File: src/rtl/bus_arbiter_rr_if.sv
// Bus-arbitration signal bundle: requests in, grants/enables/status out.
interface bus_arbiter_rr_if #(
  parameter int unsigned N_REQ = 4
);
  localparam int unsigned OW = (N_REQ > 1) ? $clog2(N_REQ) : 1;

  logic [N_REQ-1:0] req;
  logic [N_REQ-1:0] gnt;
  logic [N_REQ-1:0] oe_n;
  logic             busy;
  logic [OW-1:0]    owner;

  // Arbiter side
  modport master (input req, output gnt, oe_n, busy, owner);
  // Requester / bus-driver side
  modport slave (output req, input gnt, oe_n, busy, owner);
endinterface

File: src/rtl/bus_arbiter_rr.sv
// Round-robin arbiter for a shared tristated data bus with a dead
// turnaround cycle between owners and optional hold-time preemption.
module bus_arbiter_rr #(
  parameter int unsigned N_REQ    = 4,
  parameter int unsigned MAX_HOLD = 8
) (
  input  logic                clk,
  input  logic                rst,
  bus_arbiter_rr_if.master    bus
);
  localparam int unsigned OW = (N_REQ > 1) ? $clog2(N_REQ) : 1;
  localparam int unsigned HW = (MAX_HOLD < 1) ? 1 : $clog2(MAX_HOLD + 1);

  typedef enum logic [1:0] {
    IDLE  = 2'd0,
    GRANT = 2'd1,
    TURN  = 2'd2
  } state_t;

  state_t            state_q, state_d;
  logic [N_REQ-1:0]  gnt_q, gnt_d;
  logic [OW-1:0]     owner_q, owner_d;
  logic [OW-1:0]     last_q, last_d;
  logic [HW-1:0]     hold_q, hold_d;

  logic              any_req;
  logic [OW-1:0]     win;
  logic              others;
  logic              hold_full;

  // Winner search: first requester after the last grantee, wrapping around
  always_comb begin
    any_req = 1'b0;
    win     = '0;
    for (int unsigned i = 1; i <= N_REQ; i++) begin
      int unsigned idx;
      idx = (32'(last_q) + i) % N_REQ;
      if (!any_req && bus.req[OW'(idx)]) begin
        any_req = 1'b1;
        win     = OW'(idx);
      end
    end
  end

  // Preemption qualifiers: someone else waiting, and owner at its hold limit
  always_comb begin
    others    = |(bus.req & ~gnt_q);
    hold_full = (MAX_HOLD != 0) && (hold_q == HW'(MAX_HOLD));
  end

  // Next-state and next-output logic
  always_comb begin
    state_d = state_q;
    gnt_d   = gnt_q;
    owner_d = owner_q;
    last_d  = last_q;
    hold_d  = hold_q;

    case (state_q)
      IDLE, TURN: begin
        gnt_d = '0;
        if (any_req) begin
          state_d    = GRANT;
          gnt_d[win] = 1'b1;
          owner_d    = win;
          last_d     = win;
          hold_d     = HW'(1);
        end else begin
          state_d = IDLE;
        end
      end
      GRANT: begin
        if (!bus.req[owner_q] || (hold_full && others)) begin
          state_d = TURN;
          gnt_d   = '0;
        end else if ((MAX_HOLD != 0) && !hold_full) begin
          hold_d = hold_q + HW'(1);
        end
      end
      default: begin
        state_d = IDLE;
        gnt_d   = '0;
      end
    endcase
  end

  // State and registered outputs; oe_n/busy are derived from the next grant
  always_ff @(posedge clk or posedge rst) begin
    if (rst) begin
      state_q   <= IDLE;
      gnt_q     <= '0;
      owner_q   <= '0;
      last_q    <= OW'(N_REQ - 1);
      hold_q    <= '0;
      bus.gnt   <= '0;
      bus.oe_n  <= '1;
      bus.busy  <= 1'b0;
      bus.owner <= '0;
    end else begin
      state_q   <= state_d;
      gnt_q     <= gnt_d;
      owner_q   <= owner_d;
      last_q    <= last_d;
      hold_q    <= hold_d;
      bus.gnt   <= gnt_d;
      bus.oe_n  <= ~gnt_d;
      bus.busy  <= |gnt_d;
      bus.owner <= owner_d;
    end
  end
endmodule

File: src/flat_wrapper.sv
// flat-port wrapper written by rule: the top's interface ports become plain ports
module bus_arbiter_rr_flat 
#(
  parameter int unsigned N_REQ    = 4,
  parameter int unsigned MAX_HOLD = 8
)
  (clk, rst, bus_req, bus_gnt, bus_oe_n, bus_busy, bus_owner);
  bus_arbiter_rr_if #(.N_REQ(N_REQ)) bus_i ();
  input  logic clk;
  input  logic rst;
  input wire logic [$bits(bus_i.req)-1:0] bus_req;
  output wire logic [$bits(bus_i.gnt)-1:0] bus_gnt;
  output wire logic [$bits(bus_i.oe_n)-1:0] bus_oe_n;
  output wire logic [$bits(bus_i.busy)-1:0] bus_busy;
  output wire logic [$bits(bus_i.owner)-1:0] bus_owner;
  assign bus_i.req = bus_req;
  assign bus_gnt = bus_i.gnt;
  assign bus_oe_n = bus_i.oe_n;
  assign bus_busy = bus_i.busy;
  assign bus_owner = bus_i.owner;
  bus_arbiter_rr #(.N_REQ(N_REQ), .MAX_HOLD(MAX_HOLD)) u_core (.clk(clk), .rst(rst), .bus(bus_i));
endmodule
File: config.mk
export PLATFORM = ihp-sg13g2
export DESIGN_NAME = bus_arbiter_rr_flat
export DESIGN_NICKNAME = d
export VERILOG_FILES = /design/src/rtl/bus_arbiter_rr_if.sv /design/src/rtl/bus_arbiter_rr.sv /design/src/flat_wrapper.sv
export SDC_FILE = /design/constraint.sdc
export NUM_CORES = 1
export LEC_CHECK = 0
export ABC_AREA = 0
export BUFFER_PORTS_ARGS = -buffer_cell sg13g2_buf_2
export CORE_AREA = 18 18 81 84
export CTS_CLUSTER_DIAMETER = 150
export DETAILED_ROUTE_END_ITERATION = 8
export DIE_AREA = 0 0 99 102
export GPL_TIMING_DRIVEN = 0
export PLACE_DENSITY = 0.66
export SYNTH_ARGS = -nofsm -noshare
export SYNTH_HDL_FRONTEND = slang
export SYNTH_SLANG_ARGS = --single-unit
File: constraint.sdc
create_clock -name clk -period 2.1 [get_ports clk]
set_clock_uncertainty 0.1 [all_clocks]
set_input_delay 0.315 -clock clk [delete_from_list [all_inputs] [get_ports clk]]
set_output_delay 0.315 -clock clk [all_outputs]
set_load 0.02 [all_outputs]
File: ihp-sg13g2_excerpts/config.mk
# From ihp-sg13g2/config.mk (excerpt)
# A value set with ?= is a default, which the design's own settings replace.
export DONT_USE_CELLS += \
sg13g2_lgcp_1 \
sg13g2_sighold \
sg13g2_slgcp_1 \
sg13g2_dfrbp_2
export IO_PLACER_V ?= Metal2
export IO_PLACER_H ?= Metal3
export MIN_ROUTING_LAYER    ?= Metal2
export MAX_ROUTING_LAYER    ?= Metal5
File: ihp-sg13g2_excerpts/tech.lef
# From ihp-sg13g2/lef/sg13g2_tech.lef (excerpt)
LAYER Metal2
  TYPE ROUTING ;
  DIRECTION VERTICAL ;
  PITCH 0.48 ;
  WIDTH 0.20 ;
END Metal2
LAYER Metal3
  TYPE ROUTING ;
  DIRECTION HORIZONTAL ;
  PITCH 0.42 ;
  WIDTH 0.20 ;
END Metal3
LAYER Metal4
  TYPE ROUTING ;
  DIRECTION VERTICAL ;
  PITCH 0.48 ;
  WIDTH 0.20 ;
END Metal4
LAYER Metal5
  TYPE ROUTING ;
  DIRECTION HORIZONTAL ;
  PITCH 0.42 ;
  WIDTH 0.20 ;
END Metal5
# From ihp-sg13g2/lef/sg13g2_stdcell.lef (excerpt)
SITE CoreSite
  CLASS CORE ;
  SIZE 0.48 BY 3.78 ;
END CoreSite
File: ihp-sg13g2_excerpts/setRC.tcl
# From ihp-sg13g2/setRC.tcl (excerpt)
# kohm/um and pF/um, for estimates until the routed wires are extracted.
set_layer_rc -layer Metal2 -resistance 2.53519E-03 -capacitance 1.69121E-04
set_layer_rc -layer Metal3 -resistance 1.54329E-03 -capacitance 1.82832E-04
set_layer_rc -layer Metal4 -resistance 6.31424E-04 -capacitance 1.66454E-04
set_layer_rc -layer Metal5 -resistance 6.84051E-04 -capacitance 8.57431E-05
set_wire_rc -signal -resistance 2.07259E-03 -capacitance 1.73072E-04
set_wire_rc -clock -resistance 2.48603E-03 -capacitance 1.44812E-04
File: ihp-sg13g2_excerpts/cells.lib
/* An excerpt, not the whole library; the values are those that the flow read. Cells: for some kinds
   of gate, the type with the most total area after synthesis of the first run. It also covers part
   of the worst setup path after layout of the first run. Delay tables are given for some arcs of
   that path. Further tables are examples, with their first few index points only. Everything else
   is left out. */
/* ihp-sg13g2/lib/sg13g2_stdcell_typ_1p20V_25C.lib */
library (sg13g2_stdcell_typ_1p20V_25C) {
  delay_model : table_lookup;
  capacitive_load_unit (1,pf);
  leakage_power_unit : "1pW";
  time_unit : "1ns";
  voltage_unit : "1V";
  nom_temperature : 25;
  nom_voltage : 1.2;
  operating_conditions (sg13g2_stdcell_typ_1p20V_25C) {
    process : 1;
    temperature : 25;
    voltage : 1.2;
  }
  power_lut_template (POWER_7x7ds1) {
    variable_1 : input_transition_time;
    variable_2 : total_output_net_capacitance;
  }
  lu_table_template (TIMING_DELAY_7x7ds1) {
    variable_1 : input_net_transition;
    variable_2 : total_output_net_capacitance;
  }
  power_lut_template (passive_POWER_7x1ds1) {
    variable_1 : input_transition_time;
  }
  cell (sg13g2_a21oi_1) {
    area : 9.072;
    pin (Y) {
      direction : "output";
      function : "!((A1*A2)+B1)";
      max_capacitance : 0.3;
      timing () {
        related_pin : "A2";
        timing_sense : negative_unate;
        timing_type : combinational;
        cell_rise (TIMING_DELAY_7x7ds1) {
          index_1 ("0.0186, 0.0966, 0.174, 0.3294, 0.6408, 1.263, 2.5074");
          index_2 ("0.001, 0.0234, 0.039, 0.0648, 0.108, 0.18, 0.3");
          values ( \
            "0.0549455, 0.186451, 0.276798, 0.42621, 0.675843, 1.09195, 1.7847", \
            "0.0831245, 0.219637, 0.310125, 0.459486, 0.709508, 1.12567, 1.81979", \
            "0.100136, 0.247476, 0.338835, 0.488364, 0.738427, 1.15533, 1.84734", \
            "0.12236, 0.296557, 0.393826, 0.546295, 0.796906, 1.21322, 1.90683", \
            "0.149599, 0.375366, 0.487611, 0.654506, 0.914106, 1.33362, 2.02739", \
            "0.180584, 0.486707, 0.627909, 0.826543, 1.11728, 1.56075, 2.26428", \
            "0.221985, 0.635455, 0.826465, 1.08257, 1.43728, 1.94731, 2.70578" \
          );
        }
      }
    }
    pin (A1) {
      direction : "input";
      capacitance : 0.00301392;
    }
    pin (A2) {
      direction : "input";
      capacitance : 0.00304949;
    }
    pin (B1) {
      direction : "input";
      capacitance : 0.00287829;
    }
  }
  cell (sg13g2_buf_8) {
    area : 23.5872;
    pin (X) {
      direction : "output";
      function : "A";
      max_capacitance : 2.4;
      timing () {
        related_pin : "A";
        timing_sense : positive_unate;
        timing_type : combinational;
        cell_rise (TIMING_DELAY_7x7ds1) {
          index_1 ("0.0186, 0.0966, 0.174, 0.3294, 0.6408, 1.263, 2.5074");
          index_2 ("0.001, 0.1872, 0.312, 0.5184, 0.864, 1.44, 2.4");
          values ( \
            "0.0558704, 0.128711, 0.172578, 0.244419, 0.365035, 0.565099, 0.898737", \
            "0.0936785, 0.167695, 0.211413, 0.283443, 0.403843, 0.604508, 0.938082", \
            "0.118276, 0.194256, 0.23788, 0.309986, 0.430223, 0.630608, 0.964049", \
            "0.153844, 0.234287, 0.277558, 0.348997, 0.468887, 0.668695, 1.00243", \
            "0.202884, 0.292883, 0.335451, 0.406911, 0.526009, 0.725633, 1.05896", \
            "0.269509, 0.377137, 0.419155, 0.489546, 0.608051, 0.806617, 1.13888", \
            "0.359444, 0.487487, 0.536873, 0.606497, 0.725066, 0.923544, 1.25452" \
          );
        }
      }
    }
    pin (A) {
      direction : "input";
      capacitance : 0.00856578;
    }
  }
  cell (sg13g2_dfrbpq_1) {
    area : 48.9888;
    cell_leakage_power : 510.516;
    pin (Q) {
      direction : "output";
      function : "IQ";
      max_capacitance : 0.3;
    }
    pin (CLK) {
      direction : "input";
      capacitance : 0.00276968;
      internal_power () {
        rise_power (passive_POWER_7x1ds1) {
          index_1 ("0.0186, 0.0966, 0.174");
          values ( \
            "0.0110468, 0.0106605, 0.0106869" \
          );
        }
      }
    }
    pin (D) {
      direction : "input";
      capacitance : 0.00141962;
    }
    pin (RESET_B) {
      direction : "input";
      capacitance : 0.00508666;
    }
    ff (IQ,IQN) {
      clear : "RESET_B'";
      clocked_on : "CLK";
      next_state : "D";
    }
  }
  cell (sg13g2_inv_1) {
    area : 5.4432;
    cell_leakage_power : 63.0032;
    pin (Y) {
      direction : "output";
      function : "!(A)";
      max_capacitance : 0.3;
      internal_power () {
        related_pin : "A";
        rise_power (POWER_7x7ds1) {
          index_1 ("0.0186, 0.0966");
          index_2 ("0.001, 0.0234, 0.039");
          values ( \
            "0.00151837, 0.00195253, 0.00194656", \
            "0.00151792, 0.00171085, 0.00178751" \
          );
        }
      }
    }
    pin (A) {
      direction : "input";
      capacitance : 0.00286745;
    }
  }
  cell (sg13g2_mux2_1) {
    area : 18.144;
    cell_leakage_power : 246.339;
    pin (X) {
      direction : "output";
      function : "(!S*A0)+(S*A1)";
      max_capacitance : 0.3;
      timing () {
        related_pin : "A1";
        timing_sense : positive_unate;
        timing_type : combinational;
        cell_rise (TIMING_DELAY_7x7ds1) {
          index_1 ("0.0186, 0.0966, 0.174, 0.3294, 0.6408, 1.263, 2.5074");
          index_2 ("0.001, 0.0234, 0.039, 0.0648, 0.108, 0.18, 0.3");
          values ( \
            "0.0739772, 0.147182, 0.190821, 0.262339, 0.381917, 0.58114, 0.91278", \
            "0.10688, 0.181721, 0.225516, 0.297168, 0.416751, 0.61599, 0.948034", \
            "0.128941, 0.206308, 0.25024, 0.32202, 0.441679, 0.640791, 0.972701", \
            "0.160148, 0.242939, 0.28699, 0.358847, 0.478802, 0.678058, 1.00997", \
            "0.203497, 0.297555, 0.341776, 0.413615, 0.533619, 0.732956, 1.0646", \
            "0.258935, 0.371554, 0.417337, 0.490087, 0.608886, 0.808814, 1.13903", \
            "0.327581, 0.465905, 0.518083, 0.59248, 0.712915, 0.912528, 1.24421" \
          );
        }
      }
    }
    pin (A0) {
      direction : "input";
      capacitance : 0.00278055;
    }
    pin (A1) {
      direction : "input";
      capacitance : 0.00288461;
    }
    pin (S) {
      direction : "input";
      capacitance : 0.00505031;
    }
  }
  cell (sg13g2_nand2_1) {
    area : 7.2576;
    cell_leakage_power : 81.2456;
    pin (Y) {
      direction : "output";
      function : "!(A*B)";
      max_capacitance : 0.3;
    }
    pin (A) {
      direction : "input";
      capacitance : 0.00288593;
    }
    pin (B) {
      direction : "input";
      capacitance : 0.00297812;
    }
  }
  cell (sg13g2_o21ai_1) {
    area : 9.072;
    cell_leakage_power : 126.64;
    pin (Y) {
      direction : "output";
      function : "!((A1+A2)*B1)";
      max_capacitance : 0.3;
    }
    pin (A1) {
      direction : "input";
      capacitance : 0.00337155;
    }
    pin (A2) {
      direction : "input";
      capacitance : 0.0033406;
    }
    pin (B1) {
      direction : "input";
      capacitance : 0.00320963;
    }
  }
}
=== Word-level counts from Yosys, hierarchy flattened ===
Cells that the tools add are included.

* Register bits after elaboration: 19
* Latch bits: 0
* Bits in writable memories: 0
* ROM bits: 0
* Output and inout bits: 11
* Word-level logic and storage cells: 76
* Memories: 0

* $add $sub $neg: 5
* $mul: 0
* Div/mod/pow operators: 0
* Order comparisons: 7
* Equality and inequality tests: 7
* Shifts and indexed selects: 0
* Mux-type cells: 30
* Bitwise operators: 3
* Reductions and logical operators: 17

{| class="wikitable"
|+ Operators with widths
! cell !! number
|-
| 4-bit two-way mux || 5
|-
| 2-bit by 3-bit less-than comparator with 1-bit output (second input constant) || 6
|-
| 4-bit case mux with 2 select lines || 2
|-
| 1-bit two-way mux || 11
|-
| 1-bit binary-select mux with 2-bit select || 5
|-
| 2-bit two-way mux || 5
|-
| 4-bit NOT || 2
|-
| 4-bit OR reduction || 2
|-
| 1-bit logical AND || 5
|-
| 2-bit by 1-bit adder with 2-bit output (second input constant) || 2
|-
| 2-bit adder (second input constant) || 2
|-
| 4-bit by 1-bit adder with 4-bit output (second input constant) || 1
|-
| 4-bit AND || 1
|-
| 4-bit equality test (second input constant) || 1
|-
| 1-bit logical NOT || 4
|-
| 2-bit by 1-bit != test with 1-bit output (second input constant) || 2
|-
| 2-bit != test (second input constant) || 2
|-
| 2-bit case mux with 2 select lines || 1
|-
| 4-bit AND reduction || 1
|-
| 1-bit demux with 2-bit select || 1
|-
| 2-bit by 1-bit equality test with 1-bit output (second input constant) || 1
|-
| 2-bit equality test (second input constant) || 1
|-
| 2-bit by 1-bit >= comparator with 1-bit output (second input constant) || 1
|-
| 2-bit logical NOT || 1
|-
| 4 further kinds || 4
|}

=== Logic depth before layout (Yosys ltp) ===
Gate-level depths: netlist of the first run.

* Depth in word-level cells: 20
* Mapped depth: 6
* Mapped depth without buffers: 5

=== Least setup slack after synthesis of the first run ===
No wires, ideal clock.

* Kind: input -> register
* Start point: input bus_req[0]
* End point: register u_core.hold_q[3]
* Setup time: 0.126 ns
* Arrival: 0.928 ns
* Required time: 1.874 ns
* Setup slack: 0.945 ns
* Cell stages on the path: 6
* Buffers on the path: 1
* Cells stage by stage: mux2_1 nand3b_1 a22oi_1 buf_8 nand3b_1 nand3_1

* Cells in the longest elaborated chain, start to end: 14
* Elaborated cells on any way between the ends: 28
* Those cells by class: eq/ne (2); mux (14); bitwise (1); reduce/logical (11)

{| class="wikitable"
|+ RTL lines
! item !! RTL line !! RTL
|-
| start: declaration || flat_wrapper.sv:11 || <nowiki>input wire logic [$bits(bus_i.req)-1:0] bus_req;</nowiki>
|-
| 1-bit binary-select mux with 2-bit select || bus_arbiter_rr.sv:38 || <nowiki>if (!any_req && bus.req[OW'(idx)]) begin</nowiki>
|-
| 1-bit two-way mux (implied by the code) || bus_arbiter_rr.sv:38 ||
|-
| 1-bit two-way mux || bus_arbiter_rr.sv:38 ||
|-
| 1-bit logical NOT || bus_arbiter_rr.sv:38 ||
|-
| 1-bit logical AND || bus_arbiter_rr.sv:38 ||
|-
| 1-bit two-way mux || bus_arbiter_rr.sv:38 ||
|-
| 1-bit logical NOT || bus_arbiter_rr.sv:38 ||
|-
| 1-bit logical AND || bus_arbiter_rr.sv:38 ||
|-
| 1-bit two-way mux || bus_arbiter_rr.sv:38 ||
|-
| 1-bit logical NOT || bus_arbiter_rr.sv:38 ||
|-
| 1-bit logical AND || bus_arbiter_rr.sv:38 ||
|-
| 1-bit two-way mux || bus_arbiter_rr.sv:38 ||
|-
| 2-bit by 1-bit != test with 1-bit output (no source line) || n/a ||
|-
| 4-bit AND reduction (no source line) (*) || n/a ||
|-
| end signal: assignment || bus_arbiter_rr.sv:104 || <nowiki>hold_q <= hold_d;</nowiki>
|-
| end: declaration || bus_arbiter_rr.sv:24 || <nowiki>logic [HW-1:0] hold_q, hold_d;</nowiki>
|}

Every way passes the cells marked *; elsewhere a longest branch is shown, timed or not. The select of a mux whose other input is x is not followed.
A chain may end at the register's enable or synchronous reset.

=== Final worst setup path of the first run ===
* Start point: input bus_req[3]
* End point: register u_core.hold_q[0]

The elaborated chain is that of the path after synthesis.

=== Use of the excerpt's cells after synthesis of the first run ===
{| class="wikitable"
|+ Cells by type
! library cell !! number !! area of all instances (µm²)
|-
| dfrbpq_1 || 19 || 930.8
|-
| inv_1 || 17 || 92.5
|-
| mux2_1 || 5 || 90.7
|-
| o21ai_1 || 9 || 81.6
|-
| nand2_1 || 9 || 65.3
|-
| a21oi_1 || 3 || 27.2
|-
| buf_8 || 1 || 23.6
|-
| types not in the excerpt (15) || 42 || 435.2
|-
| total || 105 || 1747.0
|}

=== Worst setup path after layout of the first run, arc by arc ===
Extracted parasitics: loads include the wires, and delays are computed at the effective capacitance, not at the whole load.

* Kind: input -> register
* Arrival at the input port: 0.3150 ns

{| class="wikitable"
|+ Arc by arc
! library cell !! arc !! transitions !! wire delay to the input (ns) !! slew at the input (ns) !! load capacitance (pF) !! cell delay (ns) !! arrival at the output (ns)
|-
| buf_2 || A -> X || rise -> rise || 0.0000 || 0.0001 || 0.0095 || 0.0601 || 0.3752
|-
| buf_1 || A -> X || rise -> rise || 0.0001 || 0.0296 || 0.0326 || 0.1457 || 0.5209
|-
| mux2_1 || A1 -> X || rise -> rise || 0.0004 || 0.1385 || 0.0051 || 0.1328 || 0.6541
|-
| nand3_1 || C -> Y || rise -> fall || 0.0000 || 0.0434 || 0.0036 || 0.0811 || 0.7353
|-
| a22oi_1 || B2 -> Y || fall -> rise || 0.0000 || 0.0668 || 0.0275 || 0.2268 || 0.9622
|-
| buf_8 || A -> X || rise -> rise || 0.0003 || 0.2586 || 0.0104 || 0.1416 || 1.1040
|-
| buf_1 || A -> X || rise -> rise || 0.0001 || 0.0306 || 0.0360 || 0.1553 || 1.2594
|-
| o21ai_1 || A1 -> Y || rise -> fall || 0.0004 || 0.1520 || 0.0073 || 0.1169 || 1.3768
|-
| a21oi_1 || A2 -> Y || fall -> rise || 0.0001 || 0.0821 || 0.0044 || 0.0984 || 1.4752
|}

* Arrival: 1.4753 ns
* Required time: 2.0634 ns
* Setup slack: 0.5881 ns

==> results of run 1 <==
==> worst register-to-register path, stage delays in order (launching register included) <==
cell      delay, ps
dfrbpq_1        210
nor2b_2         190
nand3b_1        110
a22oi_1         240
buf_8           140
buf_1           160
o21ai_1         120
a21oi_1         100
==> metal layers <==
layer   GRT usage, %  share of wire (%)  vias to the layer above
Metal3          6.76                 41                       15
Metal4             0                2.0                        0
Metal2          11.1                 57                      324
Metal5             0                  0                        -
Metal1             -                  -                      427
==> kinds of logic after synthesis <==
kind of cell | after synthesis | synth area share [%]
AO/OA/AOI/OAI | 21 | 12.2
buffers and inverters | 18 | 6.65
flip-flops | 19 | 53.3
multiplexers | 5 | 5.19
AND/OR/NAND/NOR | 42 | 22.6
==> cells in the mapped netlist (all sizes together) <==
master  count  area share [%]
dfrbpq     19              53
inv        17             5.3
nand2       9             3.7
o21ai       9             4.7
a22oi       6             3.7
nand2b      6             3.1
nand3       6             3.1
mux2        5             5.2
nor2b       5             2.8
a21oi       3             1.6
nand3b      3             2.2
nor4        3             1.9
or2         3             1.7
a21o        2             1.5
and2        2             1.0
and3        2             1.5
nand4       2             1.2
a221oi      1            0.83
buf         1             1.4
nor2        1            0.42
==> state kept, by name, summed over array words and instances (netlist names) <==
| register | count |
|---|---|
| u_core.bus.gnt | 4 |
| u_core.bus.oe_n | 4 |
| u_core.hold_q | 4 |
| u_core.bus.owner | 2 |
| u_core.last_q | 2 |
| u_core.state_q | 2 |
| u_core.bus.busy | 1 |
==> final cells by class <==
type / count / area (µm²)
plain buffers: 1 / 23.6
flip-flops and latches: 19 / 931
clock buffers: 5 / 45.4
repair buffers: 21 / 181
inverters: 17 / 92.5
clock inverters: 1 / 5.44
fillers: 248 / 2030
multi-input cells: 68 / 700
==> worst max path at each step <==
stage               startpoint                           end  slack (ps)
detailed placement  bus_req[3]  u_core.hold_q[0]$_DFFE_PP0P_         430
global route        bus_req[3]  u_core.hold_q[0]$_DFFE_PP0P_         520
finish              bus_req[3]  u_core.hold_q[0]$_DFFE_PP0P_         590
floorplan           bus_req[0]  u_core.hold_q[3]$_DFFE_PP0P_         950
global placement    bus_req[3]  u_core.hold_q[0]$_DFFE_PP0P_         740
CTS                 bus_req[3]  u_core.hold_q[0]$_DFFE_PP0P_         610
==> power groups by stage <==
| stage | registers (mW) | logic (mW) | clock network, mW |
|---|---|---|---|
| after floorplan | 0.813 | 0.304 | 0 |
| after global placement | 0.797 | 0.461 | 0 |
| after detailed placement | 0.801 | 0.474 | 0 |
| after CTS | 0.792 | 0.478 | 0.125 |
| after global routing | 0.806 | 0.523 | 0.141 |
| final | 0.792 | 0.471 | 0.121 |
==> cells in the final DEF, fill, tap and decap left out <==
master / count
and2_1: 2
buf_2: 21
a22oi_1: 6
and3_1: 2
inv_1: 18
nand3b_1: 3
a21o_1: 2
nor2b_2: 1
mux2_1: 5
o21ai_1: 9
or2_1: 2
buf_1: 5
or2_2: 1
nand4_1: 2
nor2b_1: 4
buf_8: 1
nand2b_1: 6
nand3_1: 6
nor2_1: 1
a221oi_1: 1
nor4_1: 3
nand2_1: 9
dfrbpq_1: 19
a21oi_1: 3
==> through the flow <==
step,hold WS (ps),instances,cell area [µm²],setup slack (ps),utilization (%)
after global routing,266,132,1980,520,49.4
after CTS,236,132,1980,609,49.4
after detailed placement,222,126,1930,435,48.1
final,232,132,1980,588,49.4
after floorplan,201,105,1750,945,-
after global placement,216,121,1890,736,47.2
==> results.yml, run 1 <==
drt:
  vias_per_cell: 5.80
  drt_wl_total_um: 2920
  dr_total_vias: 766
  initialDrtViolationCount: 37
  route.metal3.wl_um: 1190
  wl_metal2_um: 1680
  wl_per_cell_um: 22.1
  route.detailed.drc: 0
  drtAntennaViolNets: 0
  wl_metal4_um: 59
  firstDrtPassIters: 4
floorplanning:
  die_x_um: 99
  die_y_um: 102
  core_area_mm2: 0.00401
  ios: 17
  tap_cells: 0
  dieArea_mm2: 0.0101
  start_util_pct: 43.6
  std_cell_rows: 17
global_route:
  grt_pass1_wl_um: 4720
  grt_start_max_net_pins: 9
  grt_overflow_total: 0
  track_usage_pct: 4.36
  antenna_found_initial: 0
  grt_pass1_vias: 765
placed_design:
  numPortBuffers: 16
  place.gp.congestion: 0.451
  dp_hpwl_um: 2280
critical_path:
  r2r-end: "u_core.hold_q[0]$_DFFE_PP0P_"
  cp.depth: 9
  crit_chain: "buf_2 -> buf_1 -> mux2_1 -> nand3_1 -> a22oi_1 -> buf_8 -> buf_1 -> o21ai_1 -> a21oi_1"
  reg2regPathDepth: 7
  cp.arrival_ps: 1480
  crit_path_end_kind: "flip-flop"
  regToRegSetupSlack_ps: 620
  cp-start-kind: "input port"
  timing.rr.start: "u_core.state_q[0]$_DFFE_PP0P_"
  worst-path-buf-inv: 4
  crit_path_max_incr_delay_ps: 230
  crit_path_frequent_cell: "buf_1"
  crit_type: "input port to flip-flop"
  worstPathRequired_ps: 2060
  critPathMaxFanout: 8
  slowest_stage: "a22oi_1"
  worst_path_dominant_cell_family: "buffers and inverters"
final_layout:
  final_nets: 139
  area_growth_syn_to_layout_pct: 13.3
  drive_above_1_share_pct: 18.2
  num_antenna_cells: 0
cts:
  cts_tree: "built"
  cts_resized: 0
  cts_made_buffers: 5
  path_clk_slew_ps: 50
  clk_latency_ps: 190
  clock_path_buffers: 2
  htreeDepth: 2
  cts_sinks: 19
  root_buffer: "buf_2"
  holdBufCountCts: 0
  postCtsSetupRepairBufs: 0
sta:
  post-route-period-util_pct: 72.0
  fin_tns_setup_ps: 0
  slew_headroom_pct: 88.7
  hold_violations: 0
  max_slew.worst_pin.slew_ps: 283
  finalCriticalPeriod_ps: 1510
  slew_violations: 0
  max_clock_freq_mhz: 661
  setup_viol: 0
  rsz0062_at_grt: "no"
  drv_fanout: 0
synth:
  yosysWarnings: 1
  synth_seq_area_share_pct: 53.3
  avgSynthCellArea_um2: 16.6
  ys_types: 22
  synth_fp_nets: 111
  mappedNetlistArea_mm2: 0.00175
  netlist_instances: 105
  synth-seq-cells: 19
status:
  status: "finished clean"
power_and_ir_drop:
  cell_internal_pwr_mw: 0.982
  p_clk_share_pct: 8.7
  p_comb_share_pct: 34.0
  power.density_mw_per_mm2: 699
  switchingPower_mw: 0.402
  swShare_pct: 29.0
  peakVddDrop_mv: 3.79
  seqPwrFrac_pct: 57.2
  power.total_mw: 1.38
  leakagePower_nw: 134
flow_run:
  maxCapViolations: 0
min_path:
  hp-class: "flip-flop to flip-flop"
  holdPathEnd: "u_core.bus.gnt[3]$_DFF_PP0_"
  hold_start: "u_core.bus.gnt[3]$_DFF_PP0_"
  holdPathStages: 2
No activity file was read; power rests on OpenSTA's default activity.
==> inputs of run 2 (changes only) <==
==> constraint.sdc (replaced) <==
create_clock -name clk -period 1.5 [get_ports clk]
set_clock_uncertainty 0.1 [all_clocks]
set_input_delay 0.225 -clock clk [delete_from_list [all_inputs] [get_ports clk]]
set_output_delay 0.225 -clock clk [all_outputs]
set_load 0.02 [all_outputs]
==> run 2 against run 1 <==
  * Global-route usage unchanged
  * Combinational power increased by 41%
  * Die area unchanged
  * Routed wire length increased by 0.21%
  * Count of clock-buffer cells in the layout unchanged
  * Largest cell class unchanged
==> results.yml, run 2 (synthesized netlist as in run 1, its figures left out) <==
floorplanning:
  core_area_mm2: 0.00401
  ios: 17
  die_y_um: 102
  tap_cells: 0
  start_util_pct: 43.6
  dieArea_mm2: 0.0101
  die_x_um: 99
  std_cell_rows: 17
critical_path:
  regToRegSetupSlack_ps: 160
  worst-path-buf-inv: 2
  crit_type: "flip-flop to flip-flop"
  critPathMaxFanout: 8
  startpoint: "u_core.state_q[0]$_DFFE_PP0P_"
  cp-start-kind: "flip-flop"
  worst_path_dominant_cell_family: "compound AO/OA/AOI/OAI gates"
  worstPathRequired_ps: 1470
  crit_chain: "nor2b_2 -> nand3_1 -> a22oi_1 -> buf_8 -> buf_1 -> o21ai_1 -> a21oi_1"
  slowest_stage: "dfrbpq_1"
  crit_path_max_incr_delay_ps: 210
  timing.rr.start: "u_core.state_q[0]$_DFFE_PP0P_"
  cp.arrival_ps: 1300
  crit_path_end_kind: "flip-flop"
final_layout:
  layout_common_cells: "buf_2, dfrbpq_1, inv_1, nand2_1, o21ai_1"
  drive_above_1_share_pct: 18.0
  layoutNonFillerInstCount: 133
  layout_commonest_cell: "buf_2"
  area_growth_syn_to_layout_pct: 13.7
  utilization_pct: 49.5
  num_antenna_cells: 0
  n_fill_cell: 245
  final_nets: 140
  largest_registers: "u_core.bus.gnt: 4 flops, u_core.bus.oe_n: 4 flops, u_core.hold_q: 4 flops"
power_and_ir_drop:
  power.density_mw_per_mm2: 976
  peakVddDrop_mv: 5.33
  power.total_mw: 1.94
  leakagePower_nw: 134
placed_design:
  place.gp.congestion: 0.451
  dp_cells: 126
  dp_hpwl_um: 2280
  numPortBuffers: 16
cts:
  clk_latency_ps: 190
  path_clk_slew_ps: 50
  htreeDepth: 2
  cts_tree: "built"
  root_buffer: "buf_2"
  clock_path_buffers: 2
  cts_made_buffers: 5
  cts_resized: 0
  cts_sinks: 19
sta:
  max_slew.worst_pin.slew_ps: 292
  setup_viol: 0
  hold_violations: 0
  post-route-period-util_pct: 89.1
  rsz0062_at_grt: "no"
  finalCriticalPeriod_ps: 1340
  slew_violations: 0
  max_clock_freq_mhz: 748
  slew_headroom_pct: 88.4
  hold_ws_ps: 231
  fin_tns_setup_ps: 0
  drv_fanout: 0
global_route:
  antenna_found_initial: 0
  grt_overflow_total: 0
  grt_pass1_wl_um: 4720
  grt_start_max_net_pins: 9
  grt_pass1_vias: 765
  track_usage_pct: 4.36
drt:
  initialDrtViolationCount: 40
  drt_wl_total_um: 2930
  dr_total_vias: 769
  firstDrtPassIters: 4
  wl_per_cell_um: 22.0
  drtAntennaViolNets: 0
  route.detailed.drc: 0
  vias_per_cell: 5.78
min_path:
  hold_start: "u_core.bus.gnt[3]$_DFF_PP0_"
  hp-class: "flip-flop to flip-flop"
flow_run:
  maxCapViolations: 0
status:
  status: "finished clean"
run 2: changes by cell type in the layout (fill, tap and decap cells not counted), sizes merged:
cell,before,now
buf,27,28
run 2: where the power goes:
group | internal (mW) | switching [mW]
clock network | 0.0681 | 0.101
registers | 0.995 | 0.113
logic | 0.315 | 0.348
total | 1.38 | 0.562
run 2: timing repair:
action                                  4_1_cts  5_1_grt
setup buffers                                 0        1
hold buffers                                  0        0
endpoints found under the setup margin        0        5
run 2: worst min-delay path: cells and delay by family, from the launching register on:
family          cells  cell delay, ps
flops               1             210
compound gates      1              50
simple gates        1              40
run 2: final cells by class:
cell class | instances | area (µm²) | share of cell area (%)
clock buffers | 5 | 45.4 | 2.28
clock inverters | 1 | 5.44 | 0.274
inverters | 17 | 92.5 | 4.66
plain buffers | 1 | 23.6 | 1.19
multi-input cells | 68 | 700 | 35.3
repair buffers | 22 | 189 | 9.50
flip-flops and latches | 19 | 931 | 46.8
run 2: worst paths after layout:
path | end | depth (start not counted)
min in group asynchronous | u_core.bus.owner[0]$_DFFE_PP0P_ | 3
worst min-delay path | u_core.bus.gnt[3]$_DFF_PP0_ | 2
worst min register to register | u_core.bus.gnt[3]$_DFF_PP0_ | 2
max in group asynchronous | u_core.bus.gnt[3]$_DFF_PP0_ | 4
worst max-delay path | u_core.hold_q[0]$_DFFE_PP0P_ | 7
worst max register to register | u_core.hold_q[0]$_DFFE_PP0P_ | 7
run 2: per-stage QoR:
step / worst slack, ps / area [µm²]
floorplan: 356 / 1750
global placement: 226 / 1890
detailed placement: -75.4 / 1930
CTS: 42.1 / 1980
global route: 61.8 / 1990
finish: 163 / 1990
run 2: per-layer routing:
layer	wire length, µm	GRT usage, %
Metal2	1640	11.1
Metal3	1190	6.76
Metal4	99	0
Metal5	0	0
==> inputs of run 3 (changes only) <==
--- a/config.mk
+++ b/config.mk
@@ -12,7 +12,7 @@
 export DETAILED_ROUTE_END_ITERATION = 8
 export DIE_AREA = 0 0 99 102
 export GPL_TIMING_DRIVEN = 0
-export PLACE_DENSITY = 0.66
+export PLACE_DENSITY = 0.67
 export SYNTH_ARGS = -nofsm -noshare
 export SYNTH_HDL_FRONTEND = slang
 export SYNTH_SLANG_ARGS = --single-unit
==> run 3 against run 2 <==
  * Combinational power rose by 3%
  * Via count rose by 0.78%
  * Count of clock-buffer cells in the layout did not move
  * Sequential power barely moved
  * Critical endpoint is now u_core.bus.busy$_DFF_PP0_
==> results.yml, run 3 (synthesized netlist as in run 1, its figures left out) <==
critical_path:
  crit_type: "flip-flop to flip-flop"
  crit_path_max_incr_delay_ps: 220
  crit_path_end_kind: "flip-flop"
  r2r-end: "u_core.bus.busy$_DFF_PP0_"
  slowest_stage: "dfrbpq_1"
  worst-path-buf-inv: 2
  cp.arrival_ps: 1310
  worstPathRequired_ps: 1470
  regToRegSetupSlack_ps: 160
  reg2regPathDepth: 6
  critPathMaxFanout: 8
  worst_path_dominant_cell_family: "compound AO/OA/AOI/OAI gates"
  crit_chain: "nor4_1 -> a22oi_1 -> buf_8 -> buf_1 -> a22oi_1 -> nand4_1"
  crit_path_frequent_cell: "a22oi_1"
  cp-start-kind: "flip-flop"
  timing.rr.start: "u_core.hold_q[1]$_DFFE_PP0P_"
sta:
  max_slew.worst_pin.slew_ps: 277
  max_clock_freq_mhz: 748
  drv_fanout: 0
  slew_headroom_pct: 88.9
  slew_violations: 0
  setup_ws_ps: 162
  setup_viol: 0
  finalCriticalPeriod_ps: 1340
  hold_ws_ps: 228
  hold_violations: 0
  post-route-period-util_pct: 89.2
  rsz0062_at_grt: "no"
drt:
  vias_per_cell: 5.70
  route.metal3.wl_um: 1220
  drtAntennaViolNets: 0
  wl_metal4_um: 40
  wl_metal2_um: 1660
  wl_per_cell_um: 21.5
  routed.top_layer: "Metal4"
  dr_total_vias: 775
  drt_wl_total_um: 2920
  firstDrtPassIters: 4
  initialDrtViolationCount: 57
  route.detailed.drc: 0
power_and_ir_drop:
  power.density_mw_per_mm2: 978
  power.total_mw: 1.96
  peakVddDrop_mv: 4.88
  leakagePower_nw: 134
global_route:
  track_usage_pct: 4.39
  grt_pass1_wl_um: 4670
  antenna_found_initial: 0
  grt_overflow_total: 0
  grt_pass1_vias: 782
  grt_start_max_net_pins: 9
final_layout:
  area_growth_syn_to_layout_pct: 15.0
  largest_registers: "u_core.bus.gnt: 4 flops, u_core.bus.oe_n: 4 flops, u_core.hold_q: 4 flops"
  n_fill_cell: 237
  drive_above_1_share_pct: 17.6
  num_antenna_cells: 0
  layout_commonest_cell: "buf_2"
  layout_common_cells: "buf_2, dfrbpq_1, inv_1"
  final_nets: 143
  utilization_pct: 50.1
floorplanning:
  start_util_pct: 43.6
  tap_cells: 0
  die_y_um: 102
  dieArea_mm2: 0.0101
  die_x_um: 99
  core_area_mm2: 0.00401
  ios: 17
  std_cell_rows: 17
cts:
  cts_tree: "built"
  root_buffer: "buf_2"
  path_clk_slew_ps: 60
  clk_latency_ps: 200
  holdBufCountCts: 0
  cts_sinks: 19
  htreeDepth: 2
  cts_made_buffers: 5
  clock_path_buffers: 2
status:
  status: "finished clean"
min_path:
  holdPathStages: 2
  holdPathEnd: "u_core.bus.oe_n[3]$_DFF_PP1_"
  hp-class: "flip-flop to flip-flop"
  hold_start: "u_core.bus.gnt[3]$_DFF_PP0_"
placed_design:
  numPortBuffers: 16
  dp_hpwl_um: 2270
  place.gp.congestion: 0.451
  post-place-ws_ps: -85.9
flow_run:
  maxCapViolations: 0
run 3: cell count changes in the layout (fill, tap and decap cells not counted):
cell	before	now
buf_1	6	9
run 3: timing repair:
item	in CTS	in global routing
resized for setup	0	0
endpoints found under the setup margin	0	7
setup buffers	0	4
run 3: how the worst max path moves through the flow:
stage | start | endpoint | slack [ps] | depth (start not counted)
floorplan | u_core.bus.owner[0]$_DFFE_PP0P_ | u_core.bus.busy$_DFF_PP0_ | 360 | 6
global placement | bus_req[3] | u_core.hold_q[0]$_DFFE_PP0P_ | 230 | 7
detailed placement | bus_req[3] | u_core.hold_q[3]$_DFFE_PP0P_ | -90 | 9
CTS | u_core.state_q[0]$_DFFE_PP0P_ | u_core.hold_q[3]$_DFFE_PP0P_ | 30 | 7
global route | u_core.hold_q[0]$_DFFE_PP0P_ | u_core.hold_q[3]$_DFFE_PP0P_ | 20 | 6
finish | u_core.hold_q[1]$_DFFE_PP0P_ | u_core.bus.busy$_DFF_PP0_ | 160 | 6
run 3: layout make-up:
cell class / count / area [µm²] / share of cell area, %
repair buffers: 25 / 210 / 10.5
multi-input cells: 68 / 700 / 34.9
flip-flops and latches: 19 / 931 / 46.3
clock buffers: 5 / 45.4 / 2.26
plain buffers: 1 / 23.6 / 1.17
clock inverters: 1 / 5.44 / 0.271
inverters: 17 / 92.5 / 4.61
run 3: worst min-delay path: cells and delay by family, from the launching register on:
kind / cells / cell delay [ps]
flops: 1 / 210
compound gates: 1 / 50
simple gates: 1 / 40
run 3: power breakdown:
part | switching (mW) | internal [mW]
combinational | 0.354 | 0.327
clock | 0.106 | 0.0682
sequential | 0.114 | 0.995
run 3: per-layer routing:
layer / GRT usage [%] / vias to the layer above
Metal1: - / 435
Metal2: 11.6 / 330
Metal3: 6.47 / 10
Metal4: 0 / 0
Metal5: 0 / -
run 3: stage by stage:
| stage | instance area (µm²) | setup TNS (ps) | std cells |
|---|---|---|---|
| 2_1_floorplan | 1750 | 0 | 105 |
| 3_3_place_gp | 1890 | 0 | 121 |
| 3_5_place_dp | 1930 | -488 | 126 |
| 4_1_cts | 1980 | 0 | 132 |
| 5_1_grt | 2010 | 0 | 136 |
| 6_report | 2010 | 0 | 136 |
